--- src/rtl/prim_chain_pkg.sv ---
// prim_chain_pkg
// Shared definitions for the XOR/NOT primitive chain test controller:
//   state_e       - controller FSM states
//   MAX_W         - widest chain vector the golden function handles
//   golden_chain  - closed-form expected chain output for a given depth
package prim_chain_pkg;

    typedef enum logic [2:0] {
        ST_IDLE,
        ST_DRIVE,
        ST_SETTLE,
        ST_CHECK,
        ST_DONE
    } state_e;

    localparam int MAX_W = 64;

    // Pair p occupies bits {2p+1 (hi), 2p (lo)}. One stage is
    // hi' = hi ^ lo, lo' = ~lo, so the chain repeats with period 4:
    //   0: (hi, lo)   1: (hi^lo, ~lo)   2: (~hi, lo)   3: (~(hi^lo), ~lo)
    function automatic logic [MAX_W-1:0] golden_chain(
        input logic [MAX_W-1:0] vec,
        input int               io_pairs,
        input int               depth
    );
        logic [MAX_W-1:0] res;
        logic             hi;
        logic             lo;
        res = vec;
        for (int p = 0; p < MAX_W / 2; p++) begin
            if (p < io_pairs) begin
                hi = vec[2*p+1];
                lo = vec[2*p];
                case (depth % 4)
                    1: begin
                        res[2*p+1] = hi ^ lo;
                        res[2*p]   = ~lo;
                    end
                    2: begin
                        res[2*p+1] = ~hi;
                        res[2*p]   = lo;
                    end
                    3: begin
                        res[2*p+1] = ~(hi ^ lo);
                        res[2*p]   = ~lo;
                    end
                    default: begin
                        res[2*p+1] = hi;
                        res[2*p]   = lo;
                    end
                endcase
            end
        end
        return res;
    endfunction

endpackage

--- src/rtl/prim_chain_golden.sv ---
// prim_chain_golden
// Combinational expected-value generator for a chain of DEPTH stages.
// Ports:
//   vec_i  - chain input vector (2*IO_PAIRS bits)
//   gold_o - expected chain output for vec_i
module prim_chain_golden
    import prim_chain_pkg::*;
#(
    parameter int IO_PAIRS = 7,
    parameter int DEPTH    = 1
) (
    input  logic [2*IO_PAIRS-1:0] vec_i,
    output logic [2*IO_PAIRS-1:0] gold_o
);

    localparam int W = 2 * IO_PAIRS;

    assign gold_o = W'(golden_chain(MAX_W'(vec_i), IO_PAIRS, DEPTH));

endmodule

--- src/rtl/prim_chain_test_ctrl.sv ---
// prim_chain_test_ctrl
// Drives index vectors 0..NUM_VECTORS-1 into a combinational XOR/NOT chain,
// waits SETTLE_CYCLES, compares the chain output with the golden model and
// records the number of failing vectors and the first failing index.
// Ports:
//   clk, rst        - clock, asynchronous active-high reset
//   start           - begin a run (accepted only in IDLE)
//   dut_in          - stimulus to the chain input
//   dut_out         - chain output
//   busy            - run in progress (DRIVE of vector 0 .. last CHECK)
//   done            - one-cycle pulse at the end of a run
//   mismatch_count  - failing vectors in the last run
//   fail_valid      - at least one failure in the last run
//   first_fail      - index of the first failing vector
module prim_chain_test_ctrl
    import prim_chain_pkg::*;
#(
    parameter  int IO_PAIRS      = 7,
    parameter  int DEPTH         = 1,
    parameter  int NUM_VECTORS   = 256,
    parameter  int SETTLE_CYCLES = 2,
    localparam int W             = 2 * IO_PAIRS,
    localparam int MC_W          = $clog2(NUM_VECTORS + 1),
    localparam int IDX_W         = (NUM_VECTORS > 1) ? $clog2(NUM_VECTORS) : 1
) (
    input  logic             clk,
    input  logic             rst,
    input  logic             start,
    output logic [W-1:0]     dut_in,
    input  logic [W-1:0]     dut_out,
    output logic             busy,
    output logic             done,
    output logic [MC_W-1:0]  mismatch_count,
    output logic             fail_valid,
    output logic [IDX_W-1:0] first_fail
);

    localparam int CNT_W       = (SETTLE_CYCLES > 0) ? $clog2(SETTLE_CYCLES + 1) : 1;
    // SETTLE lasts load+1 cycles because the exit test is on zero.
    localparam int SETTLE_LOAD = (SETTLE_CYCLES > 0) ? SETTLE_CYCLES - 1 : 0;
    localparam logic [IDX_W-1:0] LAST_IDX = IDX_W'(NUM_VECTORS - 1);

    state_e           state_q, state_d;
    logic [IDX_W-1:0] idx_q, idx_d;
    logic [CNT_W-1:0] cnt_q, cnt_d;
    logic [W-1:0]     dut_in_q, dut_in_d;
    logic [MC_W-1:0]  mc_q, mc_d;
    logic             fv_q, fv_d;
    logic [IDX_W-1:0] ff_q, ff_d;
    logic             busy_q, busy_d;
    logic             done_q, done_d;
    logic [W-1:0]     gold;
    logic             mismatch;

    prim_chain_golden #(
        .IO_PAIRS (IO_PAIRS),
        .DEPTH    (DEPTH)
    ) u_golden (
        .vec_i  (dut_in_q),
        .gold_o (gold)
    );

    assign mismatch = (dut_out != gold);

    always_ff @(posedge clk or posedge rst) begin
        if (rst) begin
            state_q  <= ST_IDLE;
            idx_q    <= '0;
            cnt_q    <= '0;
            dut_in_q <= '0;
            mc_q     <= '0;
            fv_q     <= 1'b0;
            ff_q     <= '0;
            busy_q   <= 1'b0;
            done_q   <= 1'b0;
        end else begin
            state_q  <= state_d;
            idx_q    <= idx_d;
            cnt_q    <= cnt_d;
            dut_in_q <= dut_in_d;
            mc_q     <= mc_d;
            fv_q     <= fv_d;
            ff_q     <= ff_d;
            busy_q   <= busy_d;
            done_q   <= done_d;
        end
    end

    always_comb begin
        state_d  = state_q;
        idx_d    = idx_q;
        cnt_d    = cnt_q;
        dut_in_d = dut_in_q;
        mc_d     = mc_q;
        fv_d     = fv_q;
        ff_d     = ff_q;
        case (state_q)
            ST_IDLE: begin
                if (start) begin
                    state_d  = ST_DRIVE;
                    idx_d    = '0;
                    dut_in_d = '0;
                    mc_d     = '0;
                    fv_d     = 1'b0;
                    ff_d     = '0;
                end
            end
            ST_DRIVE: begin
                cnt_d   = CNT_W'(SETTLE_LOAD);
                state_d = (SETTLE_CYCLES > 0) ? ST_SETTLE : ST_CHECK;
            end
            ST_SETTLE: begin
                if (cnt_q == '0) begin
                    state_d = ST_CHECK;
                end else begin
                    cnt_d = cnt_q - CNT_W'(1);
                end
            end
            ST_CHECK: begin
                if (mismatch) begin
                    mc_d = mc_q + MC_W'(1);
                    if (!fv_q) begin
                        fv_d = 1'b1;
                        ff_d = idx_q;
                    end
                end
                if (idx_q == LAST_IDX) begin
                    state_d = ST_DONE;
                end else begin
                    idx_d    = idx_q + IDX_W'(1);
                    // Register the next stimulus so it is stable for the whole DRIVE cycle.
                    dut_in_d = W'(idx_d);
                    state_d  = ST_DRIVE;
                end
            end
            ST_DONE: begin
                state_d = ST_IDLE;
            end
            default: begin
                state_d = ST_IDLE;
            end
        endcase
    end

    always_comb begin
        busy_d = (state_d == ST_DRIVE) || (state_d == ST_SETTLE) || (state_d == ST_CHECK);
        done_d = (state_d == ST_DONE);
    end

    assign dut_in         = dut_in_q;
    assign busy           = busy_q;
    assign done           = done_q;
    assign mismatch_count = mc_q;
    assign fail_valid     = fv_q;
    assign first_fail     = ff_q;

endmodule

--- config.mk ---
export PLATFORM = ihp-sg13g2
export DESIGN_NAME = prim_chain_test_ctrl
export DESIGN_NICKNAME = d
export VERILOG_FILES = /design/src/rtl/prim_chain_pkg.sv /design/src/rtl/prim_chain_golden.sv /design/src/rtl/prim_chain_test_ctrl.sv
export SDC_FILE = /design/constraint.sdc
export NUM_CORES = 1
export LEC_CHECK = 0
export ABC_AREA = 1
export ABC_CLOCK_PERIOD_IN_PS = 2300
export BUFFER_PORTS_ARGS = -buffer_cell sg13g2_buf_2
export CORE_AREA = 18 18 102 166
export DETAILED_ROUTE_END_ITERATION = 8
export DIE_AREA = 0 0 120 184
export PLACE_DENSITY_LB_ADDON = 0.3
export SLEW_MARGIN = 10
export SYNTH_ARGS = -nofsm -noshare
export SYNTH_HDL_FRONTEND = slang
export SYNTH_HIERARCHICAL = 1
export SYNTH_SLANG_ARGS = --single-unit
export TNS_END_PERCENT = 20
--- constraint.sdc ---
create_clock -name clk -period 2.3 [get_ports clk]
set_input_delay 0.23 -clock clk [delete_from_list [all_inputs] [get_ports clk]]
set_output_delay 0.23 -clock clk [all_outputs]
set_load 0.02 [all_outputs]
==> impl_metrics.prom, run 1 <==
# TYPE chip_impl_metric gauge
chip_impl_info{name="result_of_the_run",value="finished clean"} 1
chip_impl_metric{name="static-leakage-power",unit="nW"} 494
chip_impl_metric{name="p_per_area",unit="nW/um2"} 535
chip_impl_metric{name="multi_input_area",unit="um2"} 1700
chip_impl_metric{name="num_vias",unit=""} 1638
chip_impl_info{name="most-common-layout-cells",value="sg13g2_nand2_1 (71), sg13g2_buf_2 (44), sg13g2_dfrbpq_1 (32)"} 1
chip_impl_metric{name="tritoncts_buffer_count",unit=""} 9
chip_impl_metric{name="hold_violations",unit=""} 0
chip_impl_info{name="cts.root.buffer_cell",value="sg13g2_buf_8"} 1
chip_impl_metric{name="drt_pre_antenna_iters",unit=""} 4
chip_impl_metric{name="chipWidth",unit="um"} 120
chip_impl_metric{name="max-clock-path-buffers",unit=""} 2
chip_impl_metric{name="clockPowerShare",unit="%"} 19.5
chip_impl_metric{name="yosys_register_bits",unit=""} 32
chip_impl_metric{name="finalMaxSlewViolations",unit=""} 0
chip_impl_metric{name="layout.filler_cells",unit=""} 826
chip_impl_metric{name="timing.final.crit_share",unit="%"} 64.4
chip_impl_metric{name="ys_seq_area_share",unit="%"} 44.4
chip_impl_metric{name="hold_buffers",unit=""} 0
chip_impl_metric{name="source_to_sink_clock_delay_at_the_later_pin_of_the_worst_skew_pair",unit="ps"} 170
chip_impl_info{name="path_common_cell",value="sg13g2_nand2_1"} 1
chip_impl_metric{name="synth.top_cell.area_share",unit="%"} 44.4
chip_impl_metric{name="die_y",unit="um"} 184
chip_impl_metric{name="num_tap_cells",unit=""} 0
chip_impl_metric{name="drcViolationCount",unit=""} 0
chip_impl_metric{name="cts.clk_slew.worst_paths",unit="ps"} 30
chip_impl_metric{name="pwr-share-seq",unit="%"} 47.7
chip_impl_metric{name="tns",unit="ps"} 0
chip_impl_info{name="grt_setup_unrepaired",value="false"} 1
chip_impl_metric{name="netSwitchingFraction",unit="%"} 31.9
chip_impl_metric{name="worst-slew-pin-transition",unit="ps"} 317
chip_impl_metric{name="delay_of_the_slowest_cell_on_the_worst_path",unit="ps"} 250
chip_impl_info{name="clock_tree_from_tritoncts",value="done"} 1
chip_impl_metric{name="die_area",unit="um2"} 22100
chip_impl_info{name="synth.top_cells.by_area",value="sg13g2_dfrbpq_1 (44%), sg13g2_nand2_1 (15%), sg13g2_xnor2_1 (7.4%)"} 1
chip_impl_metric{name="drt.antenna.violating_nets",unit=""} 0
chip_impl_info{name="path_cells",value="inv_4, nand3_1, nor2_1, nand2_1, nor2_1, nand2_1, nand2_2, buf_1, nand2_1, o21ai_1"} 1
chip_impl_info{name="critical_path.endpoint_type",value="flop"} 1
chip_impl_info{name="critical_path_class",value="flop to flop"} 1
chip_impl_metric{name="cts-resized-gates",unit=""} 0
chip_impl_metric{name="start_util",unit="%"} 29.4
chip_impl_metric{name="total_number_of_nets_in_the_final_design",unit=""} 342
chip_impl_metric{name="grt_pass1_wl",unit="um"} 11000
chip_impl_metric{name="worstPathRequired",unit="ps"} 2330
chip_impl_metric{name="number_of_cells_produced_by_synthesis",unit=""} 254
chip_impl_metric{name="metal3_resource_use_gr",unit="%"} 6.17
chip_impl_metric{name="fin_hold_ws",unit="ps"} 279
chip_impl_info{name="critPathLaunchType",value="flop"} 1
chip_impl_metric{name="setup_ws",unit="ps"} 818
chip_impl_info{name="worst_hold_path_type",value="flop to flop"} 1
chip_impl_metric{name="io_pins",unit=""} 51
chip_impl_metric{name="total_switching_power",unit="mW"} 0.723
chip_impl_metric{name="syn_avg_cell_area",unit="um2"} 13.9
chip_impl_metric{name="core",unit="um2"} 12000
chip_impl_metric{name="finalSetupViolations",unit=""} 0
chip_impl_metric{name="synth_area",unit="um2"} 3530
chip_impl_metric{name="global_route_usage_over_all_layers",unit="%"} 4.66
chip_impl_metric{name="total_routed_length",unit="um"} 7030
chip_impl_metric{name="grt_overflow",unit=""} 0
chip_impl_metric{name="ys.warnings.count",unit=""} 4
chip_impl_metric{name="fmax",unit="MHz"} 675
chip_impl_metric{name="clock-sinks",unit=""} 32
chip_impl_metric{name="post-dp-hpwl",unit="um"} 5840
chip_impl_metric{name="antenna-diode-count",unit=""} 0
chip_impl_metric{name="final.setup_skew",unit="ps"} 2.03
chip_impl_metric{name="antenna_violations_before_repair",unit=""} 0
chip_impl_info{name="critPathTopFamily",value="simple AND/OR/NAND/NOR gates"} 1
chip_impl_metric{name="post_route_cells_drive_above_1_share",unit="%"} 20.1
chip_impl_metric{name="std_cell_rows",unit=""} 38
chip_impl_info{name="timing.critical_path.slowest_stage_cell",value="sg13g2_nand3_1"} 1
chip_impl_metric{name="maxCapViolations",unit=""} 0
chip_impl_metric{name="largest_net_degree_at_the_start_of_global_routing",unit=""} 9
chip_impl_metric{name="core_util_final",unit="%"} 35.4
chip_impl_metric{name="max_slew_margin",unit="%"} 87.3
chip_impl_metric{name="globalRoutemetal2Util",unit="%"} 13.3
chip_impl_metric{name="drt_iter0_drc",unit=""} 57
chip_impl_metric{name="post-cts-setup-buffer-count",unit=""} 0
chip_impl_info{name="post-synth-top-area-cell",value="sg13g2_dfrbpq_1"} 1
chip_impl_metric{name="layout.area.seq",unit="um2"} 1570
chip_impl_metric{name="metal4_usage",unit="%"} 0
chip_impl_metric{name="numPortBuffers",unit=""} 44
chip_impl_metric{name="gpl.final_weighted_congestion",unit=""} 0.499
chip_impl_metric{name="buf_inv_on_cp",unit=""} 2
chip_impl_metric{name="critical_path.max_fanout",unit=""} 8
chip_impl_metric{name="timing.critical_path.arrival",unit="ps"} 1520
chip_impl_metric{name="p_int",unit="mW"} 1.55
chip_impl_metric{name="htree_num_levels",unit=""} 3
chip_impl_metric{name="synth.distinct_cells",unit=""} 23
chip_impl_metric{name="detailedPlace.worstSlack",unit="ps"} 802
chip_impl_info{name="mostFrequentLayoutCell",value="sg13g2_nand2_1"} 1
chip_impl_metric{name="power_frac_comb",unit="%"} 32.8
chip_impl_metric{name="post_layout_min_period",unit="ps"} 1480
chip_impl_info{name="busiest_layer_in_global_routing",value="Metal2"} 1
chip_impl_info{name="synthFlopType",value="sg13g2_dfrbpq_1"} 1
chip_impl_metric{name="syn2layout_area_growth",unit="%"} 20.3
chip_impl_metric{name="post_drt_via_cell_ratio",unit=""} 5.07
chip_impl_metric{name="max_fanout_violation_count",unit=""} 0
chip_impl_metric{name="route.detailed.wl_per_inst",unit="um"} 21.8
chip_impl_metric{name="grt_pass1_vias",unit=""} 1675
chip_impl_metric{name="irDropWorstVdd",unit="mV"} 5.30
kinds of logic (layout without fill, tap and decap cells):
family,Yosys count,count (layout),synth area share (%)
xor+xnor,33,33,13.6
other cells,1,15,0.206
flops,32,32,44.4
compound gates,13,13,3.34
simple gates,134,134,31.2
buf+inv,41,96,7.30
worst reg2reg max path: stages (launching register included):
cell and delay (ps):
sg13g2_dfrbpq_1 210, sg13g2_inv_4 40, sg13g2_nand3_1 250, sg13g2_nor2_1 110, sg13g2_nand2_1 80, sg13g2_nor2_1 100
sg13g2_nand2_1 190, sg13g2_nand2_2 70, sg13g2_buf_1 160, sg13g2_nand2_1 90, sg13g2_o21ai_1 50
cell type report:
| class | count | share of cell area, % |
|---|---|---|
| clock buffer | 9 | 5.00 |
| inverter | 31 | 4.10 |
| multi-input combinational | 180 | 40.0 |
| sequential | 32 | 36.9 |
| tie | 15 | 2.56 |
| timing repair buffer | 56 | 11.4 |
sequential cells by signal (all words and copies together) (netlist names):
signal          flops
mismatch_count      9
dut_in              8
first_fail          8
cnt_q               2
state_q             2
busy                1
done                1
fail_valid          1
synth_stat cells, types with 2 or more instances:
cell type / number
sg13g2_buf_1: 7
sg13g2_buf_2: 2
sg13g2_dfrbpq_1: 32
sg13g2_inv_1: 30
sg13g2_nand2_1: 71
sg13g2_nand2_2: 6
sg13g2_nand2b_1: 2
sg13g2_nand3_1: 12
sg13g2_nand3b_1: 2
sg13g2_nand4_1: 9
sg13g2_nor2_1: 22
sg13g2_nor2_2: 3
sg13g2_nor2b_1: 2
sg13g2_nor3_1: 2
sg13g2_nor3_2: 2
sg13g2_o21ai_1: 12
sg13g2_xnor2_1: 18
sg13g2_xor2_1: 15
final timing paths:
path                                      start                       endpoint  slack (ps)  depth (start not counted)
setup / recovery                 done$_DFF_PP0_  mismatch_count[6]$_DFFE_PP0P_         820                         10
min in group asynchronous                   rst           state_q[1]$_DFF_PP0_         430                          2
max in group asynchronous                   rst  mismatch_count[8]$_DFFE_PP0P_        1570                          3
hold / removal             cnt_q[1]$_DFFE_PP0P_           cnt_q[1]$_DFFE_PP0P_         280                          1
setup reg to reg                 done$_DFF_PP0_  mismatch_count[6]$_DFFE_PP0P_         820                         10
hold reg to reg            cnt_q[1]$_DFFE_PP0P_           cnt_q[1]$_DFFE_PP0P_         280                          1
stage by stage:
stage | cells | power (mW) | instance area (um2)
floorplan | 268 | 1.59 | 3630
global placement | 314 | 1.84 | 4040
detailed placement | 314 | 1.84 | 4040
CTS | 323 | 2.29 | 4250
global route | 323 | 2.43 | 4250
finish | 323 | 2.27 | 4250
routing by layer:
layer,vias up,routed length [um]
Metal5,-,0
Metal4,0,66
Metal3,14,2690
Metal2,686,4270
Metal1,938,-
power groups by stage:
stage / Clock (mW) / Sequential [mW] / Combinational [mW]
2_1_floorplan: 0 / 1.14 / 0.450
3_3_place_gp: 0 / 1.08 / 0.753
3_5_place_dp: 0 / 1.09 / 0.754
4_1_cts: 0.452 / 1.09 / 0.758
5_1_grt: 0.478 / 1.10 / 0.845
6_report: 0.442 / 1.08 / 0.746
Power figures use the tool's default switching activity.
==> run 2: changes to the inputs <==
Settings changed: ABC_CLOCK_PERIOD_IN_PS 2300 to 1300.
Clock period 2.3 ns to 1.3 ns, I/O delays scaled along.
==> impl_metrics.prom, run 2 (synthesis gave the netlist of run 1 again) <==
# TYPE chip_impl_metric gauge
chip_impl_metric{name="fmax",unit="MHz"} 822
chip_impl_metric{name="post_route_cells_drive_above_1_share",unit="%"} 24.3
chip_impl_metric{name="placed_cells_incl_taps",unit=""} 326
chip_impl_metric{name="global_route_usage_over_all_layers",unit="%"} 4.77
chip_impl_metric{name="largest_reg_flops",unit=""} 9
chip_impl_info{name="busiest_layer_in_global_routing",value="Metal2"} 1
chip_impl_metric{name="final.setup_skew",unit="ps"} 2.72
chip_impl_info{name="timing.critical_path.slowest_stage_cell",value="sg13g2_dfrbpq_2"} 1
chip_impl_metric{name="rrSetupSlack",unit="ps"} 80
chip_impl_metric{name="total_routed_length",unit="um"} 7110
chip_impl_metric{name="finalSetupViolations",unit=""} 0
chip_impl_metric{name="die_y",unit="um"} 184
chip_impl_info{name="worst_hold_path_ep",value="dut_in[7]$_DFFE_PP0P_"} 1
chip_impl_metric{name="layout.filler_cells",unit=""} 819
chip_impl_metric{name="largest_net_degree_at_the_start_of_global_routing",unit=""} 9
chip_impl_info{name="mostFrequentLayoutCell",value="sg13g2_nand2_1"} 1
chip_impl_metric{name="chipWidth",unit="um"} 120
chip_impl_metric{name="p_per_area",unit="nW/um2"} 953
chip_impl_metric{name="detailed_place.area",unit="um2"} 4170
chip_impl_info{name="timing.critical_path.from",value="dut_in[0]$_DFFE_PP0P_"} 1
chip_impl_metric{name="source_to_sink_clock_delay_at_the_later_pin_of_the_worst_skew_pair",unit="ps"} 170
chip_impl_info{name="result_of_the_run",value="finished clean"} 1
chip_impl_metric{name="post_layout_min_period",unit="ps"} 1220
chip_impl_metric{name="timing.final.crit_share",unit="%"} 93.6
chip_impl_metric{name="grt_overflow",unit=""} 0
chip_impl_metric{name="maxCapViolations",unit=""} 0
chip_impl_metric{name="core",unit="um2"} 12000
chip_impl_info{name="critPathTopFamily",value="simple AND/OR/NAND/NOR gates"} 1
chip_impl_metric{name="gpl.final_weighted_congestion",unit=""} 0.494
chip_impl_info{name="cts.root.buffer_cell",value="sg13g2_buf_8"} 1
chip_impl_metric{name="cts.clk_slew.worst_paths",unit="ps"} 30
chip_impl_metric{name="max_fanout_violation_count",unit=""} 0
chip_impl_metric{name="clock-sinks",unit=""} 32
chip_impl_metric{name="metal4_usage",unit="%"} 0
chip_impl_metric{name="buf_inv_on_cp",unit=""} 3
chip_impl_metric{name="worst-slew-pin-transition",unit="ps"} 240
chip_impl_metric{name="p_total",unit="mW"} 4.26
chip_impl_metric{name="fin_hold_ws",unit="ps"} 235
chip_impl_info{name="min-delay-start",value="start"} 1
chip_impl_metric{name="route.detailed.wl_per_inst",unit="um"} 21.0
chip_impl_info{name="worstReg2RegEnd",value="dut_in[6]$_DFFE_PP0P_"} 1
chip_impl_metric{name="irDropWorstVdd",unit="mV"} 5.00
chip_impl_metric{name="numPortBuffers",unit=""} 44
chip_impl_metric{name="delay_of_the_slowest_cell_on_the_worst_path",unit="ps"} 200
chip_impl_metric{name="grt_pass1_wl",unit="um"} 11200
chip_impl_metric{name="timing.critical_path.arrival",unit="ps"} 1270
chip_impl_metric{name="std_cell_rows",unit=""} 38
chip_impl_metric{name="metal3_resource_use_gr",unit="%"} 5.79
chip_impl_metric{name="htree_num_levels",unit=""} 3
chip_impl_metric{name="drt_pre_antenna_iters",unit=""} 4
chip_impl_metric{name="io_pins",unit=""} 51
chip_impl_metric{name="max_slew_margin",unit="%"} 90.4
chip_impl_metric{name="post-dp-hpwl",unit="um"} 5900
chip_impl_info{name="worst_hold_path_type",value="primary input to flop"} 1
chip_impl_metric{name="worst_r2r_path_depth",unit=""} 12
chip_impl_metric{name="finalMaxSlewViolations",unit=""} 0
chip_impl_metric{name="finished_layout_cell_area",unit="um2"} 4470
chip_impl_info{name="critical_path.endpoint_type",value="flop"} 1
chip_impl_metric{name="post_drt_via_cell_ratio",unit=""} 4.94
chip_impl_metric{name="num_tap_cells",unit=""} 0
chip_impl_info{name="critPathLaunchType",value="flop"} 1
chip_impl_metric{name="max-clock-path-buffers",unit=""} 2
chip_impl_metric{name="antenna_violations_before_repair",unit=""} 0
chip_impl_metric{name="syn2layout_area_growth",unit="%"} 26.6
chip_impl_info{name="critical_path_class",value="flop to flop"} 1
chip_impl_info{name="path_cells",value="buf_8, inv_1, nor3_2, nand2_2, nor2_2, nand2_2, nor2_2, nand2_1, nand2_2, buf_8, nand2_1, nand2_1"} 1
chip_impl_metric{name="start_util",unit="%"} 29.4
chip_impl_metric{name="drt_iter0_drc",unit=""} 81
chip_impl_metric{name="die_area",unit="um2"} 22100
chip_impl_metric{name="antenna-diode-count",unit=""} 0
chip_impl_info{name="most-common-layout-cells",value="sg13g2_nand2_1 (68), sg13g2_buf_2 (46), sg13g2_inv_1 (30)"} 1
chip_impl_metric{name="worst_hold_path.num_cells",unit=""} 4
chip_impl_metric{name="layout.area.seq",unit="um2"} 1570
chip_impl_metric{name="total_number_of_nets_in_the_final_design",unit=""} 357
chip_impl_metric{name="multi_input_area",unit="um2"} 1720
chip_impl_metric{name="static-leakage-power",unit="nW"} 484
chip_impl_metric{name="core_util_final",unit="%"} 37.3
chip_impl_metric{name="tritoncts_buffer_count",unit=""} 9
chip_impl_info{name="clock_tree_from_tritoncts",value="done"} 1
chip_impl_metric{name="finalNonFillerCells",unit=""} 338
chip_impl_info{name="grt_setup_unrepaired",value="true"} 1
chip_impl_metric{name="worstPathRequired",unit="ps"} 1350
chip_impl_metric{name="drt.antenna.violating_nets",unit=""} 0
chip_impl_info{name="r2r-start",value="dut_in[0]$_DFFE_PP0P_"} 1
chip_impl_metric{name="grt_pass1_vias",unit=""} 1699
chip_impl_metric{name="critical_path.max_fanout",unit=""} 7
chip_impl_metric{name="globalRoutemetal2Util",unit="%"} 14.2
chip_impl_metric{name="num_vias",unit=""} 1669
chip_impl_metric{name="hold_violations",unit=""} 0
chip_impl_metric{name="drcViolationCount",unit=""} 0
==> run 2: cell count changes in the layout (fill, tap and decap cells not counted), sizes merged <==
cell,before,now
buf,65,80
==> run 2: metrics by stage <==
step	TNS [ps]	setup slack, ps
final	0	83.1
after global placement	0	0.317
after floorplan	0	110
after global routing	-102	-17.5
after CTS	0	18.0
after detailed placement	-17.5	-8.74
==> run 2: power breakdown <==
| group | switching [mW] | internal [mW] |
|---|---|---|
| registers | 0.134 | 1.75 |
| logic | 0.916 | 0.693 |
| clock network | 0.266 | 0.506 |
| total | 1.32 | 2.94 |
==> run 2: per-layer routing <==
metal	share of wire, %	wire length, um
Metal5	0	0
Metal4	1.0	74
Metal2	63	4490
Metal3	36	2540
==> run 2: worst max-delay path by stage <==
stage	to	cells past startpoint	slack, ps
finish	dut_in[6]$_DFFE_PP0P_	12	80
global route	dut_in[6]$_DFFE_PP0P_	12	-20
CTS	first_fail[4]$_DFFE_PP0P_	11	20
detailed placement	first_fail[5]$_DFFE_PP0P_	10	-9
global placement	first_fail[3]$_DFFE_PP0P_	10	0.3
floorplan	mismatch_count[0]$_DFFE_PP0P_	11	110
==> run 2: what timing repair did <==
item                       in CTS  in global routing
setup endpoints to repair       8                 23
gates cloned                    0                  0
pin swaps                       1                  7
gates resized for setup         0                 12
setup buffers                   1                  2
hold buffers                    0                  0
==> run 2: final cells by class <==
type / count / area share (%)
clock buffer: 9 / 4.75
sequential: 32 / 35.2
timing repair buffer: 71 / 15.2
inverter: 31 / 3.90
tie: 15 / 2.44
multi-input combinational: 180 / 38.5
==> run 2: worst reg2reg max path: stages, from the launching register on <==
cell and delay [ps]:
sg13g2_dfrbpq_2 200, sg13g2_buf_8 80, sg13g2_inv_1 60, sg13g2_nor3_2 130, sg13g2_nand2_2 90, sg13g2_nor2_2 70, sg13g2_nand2_2 80, sg13g2_nor2_2 70
sg13g2_nand2_1 90, sg13g2_nand2_2 70, sg13g2_buf_8 90, sg13g2_nand2_1 40, sg13g2_nand2_1 30
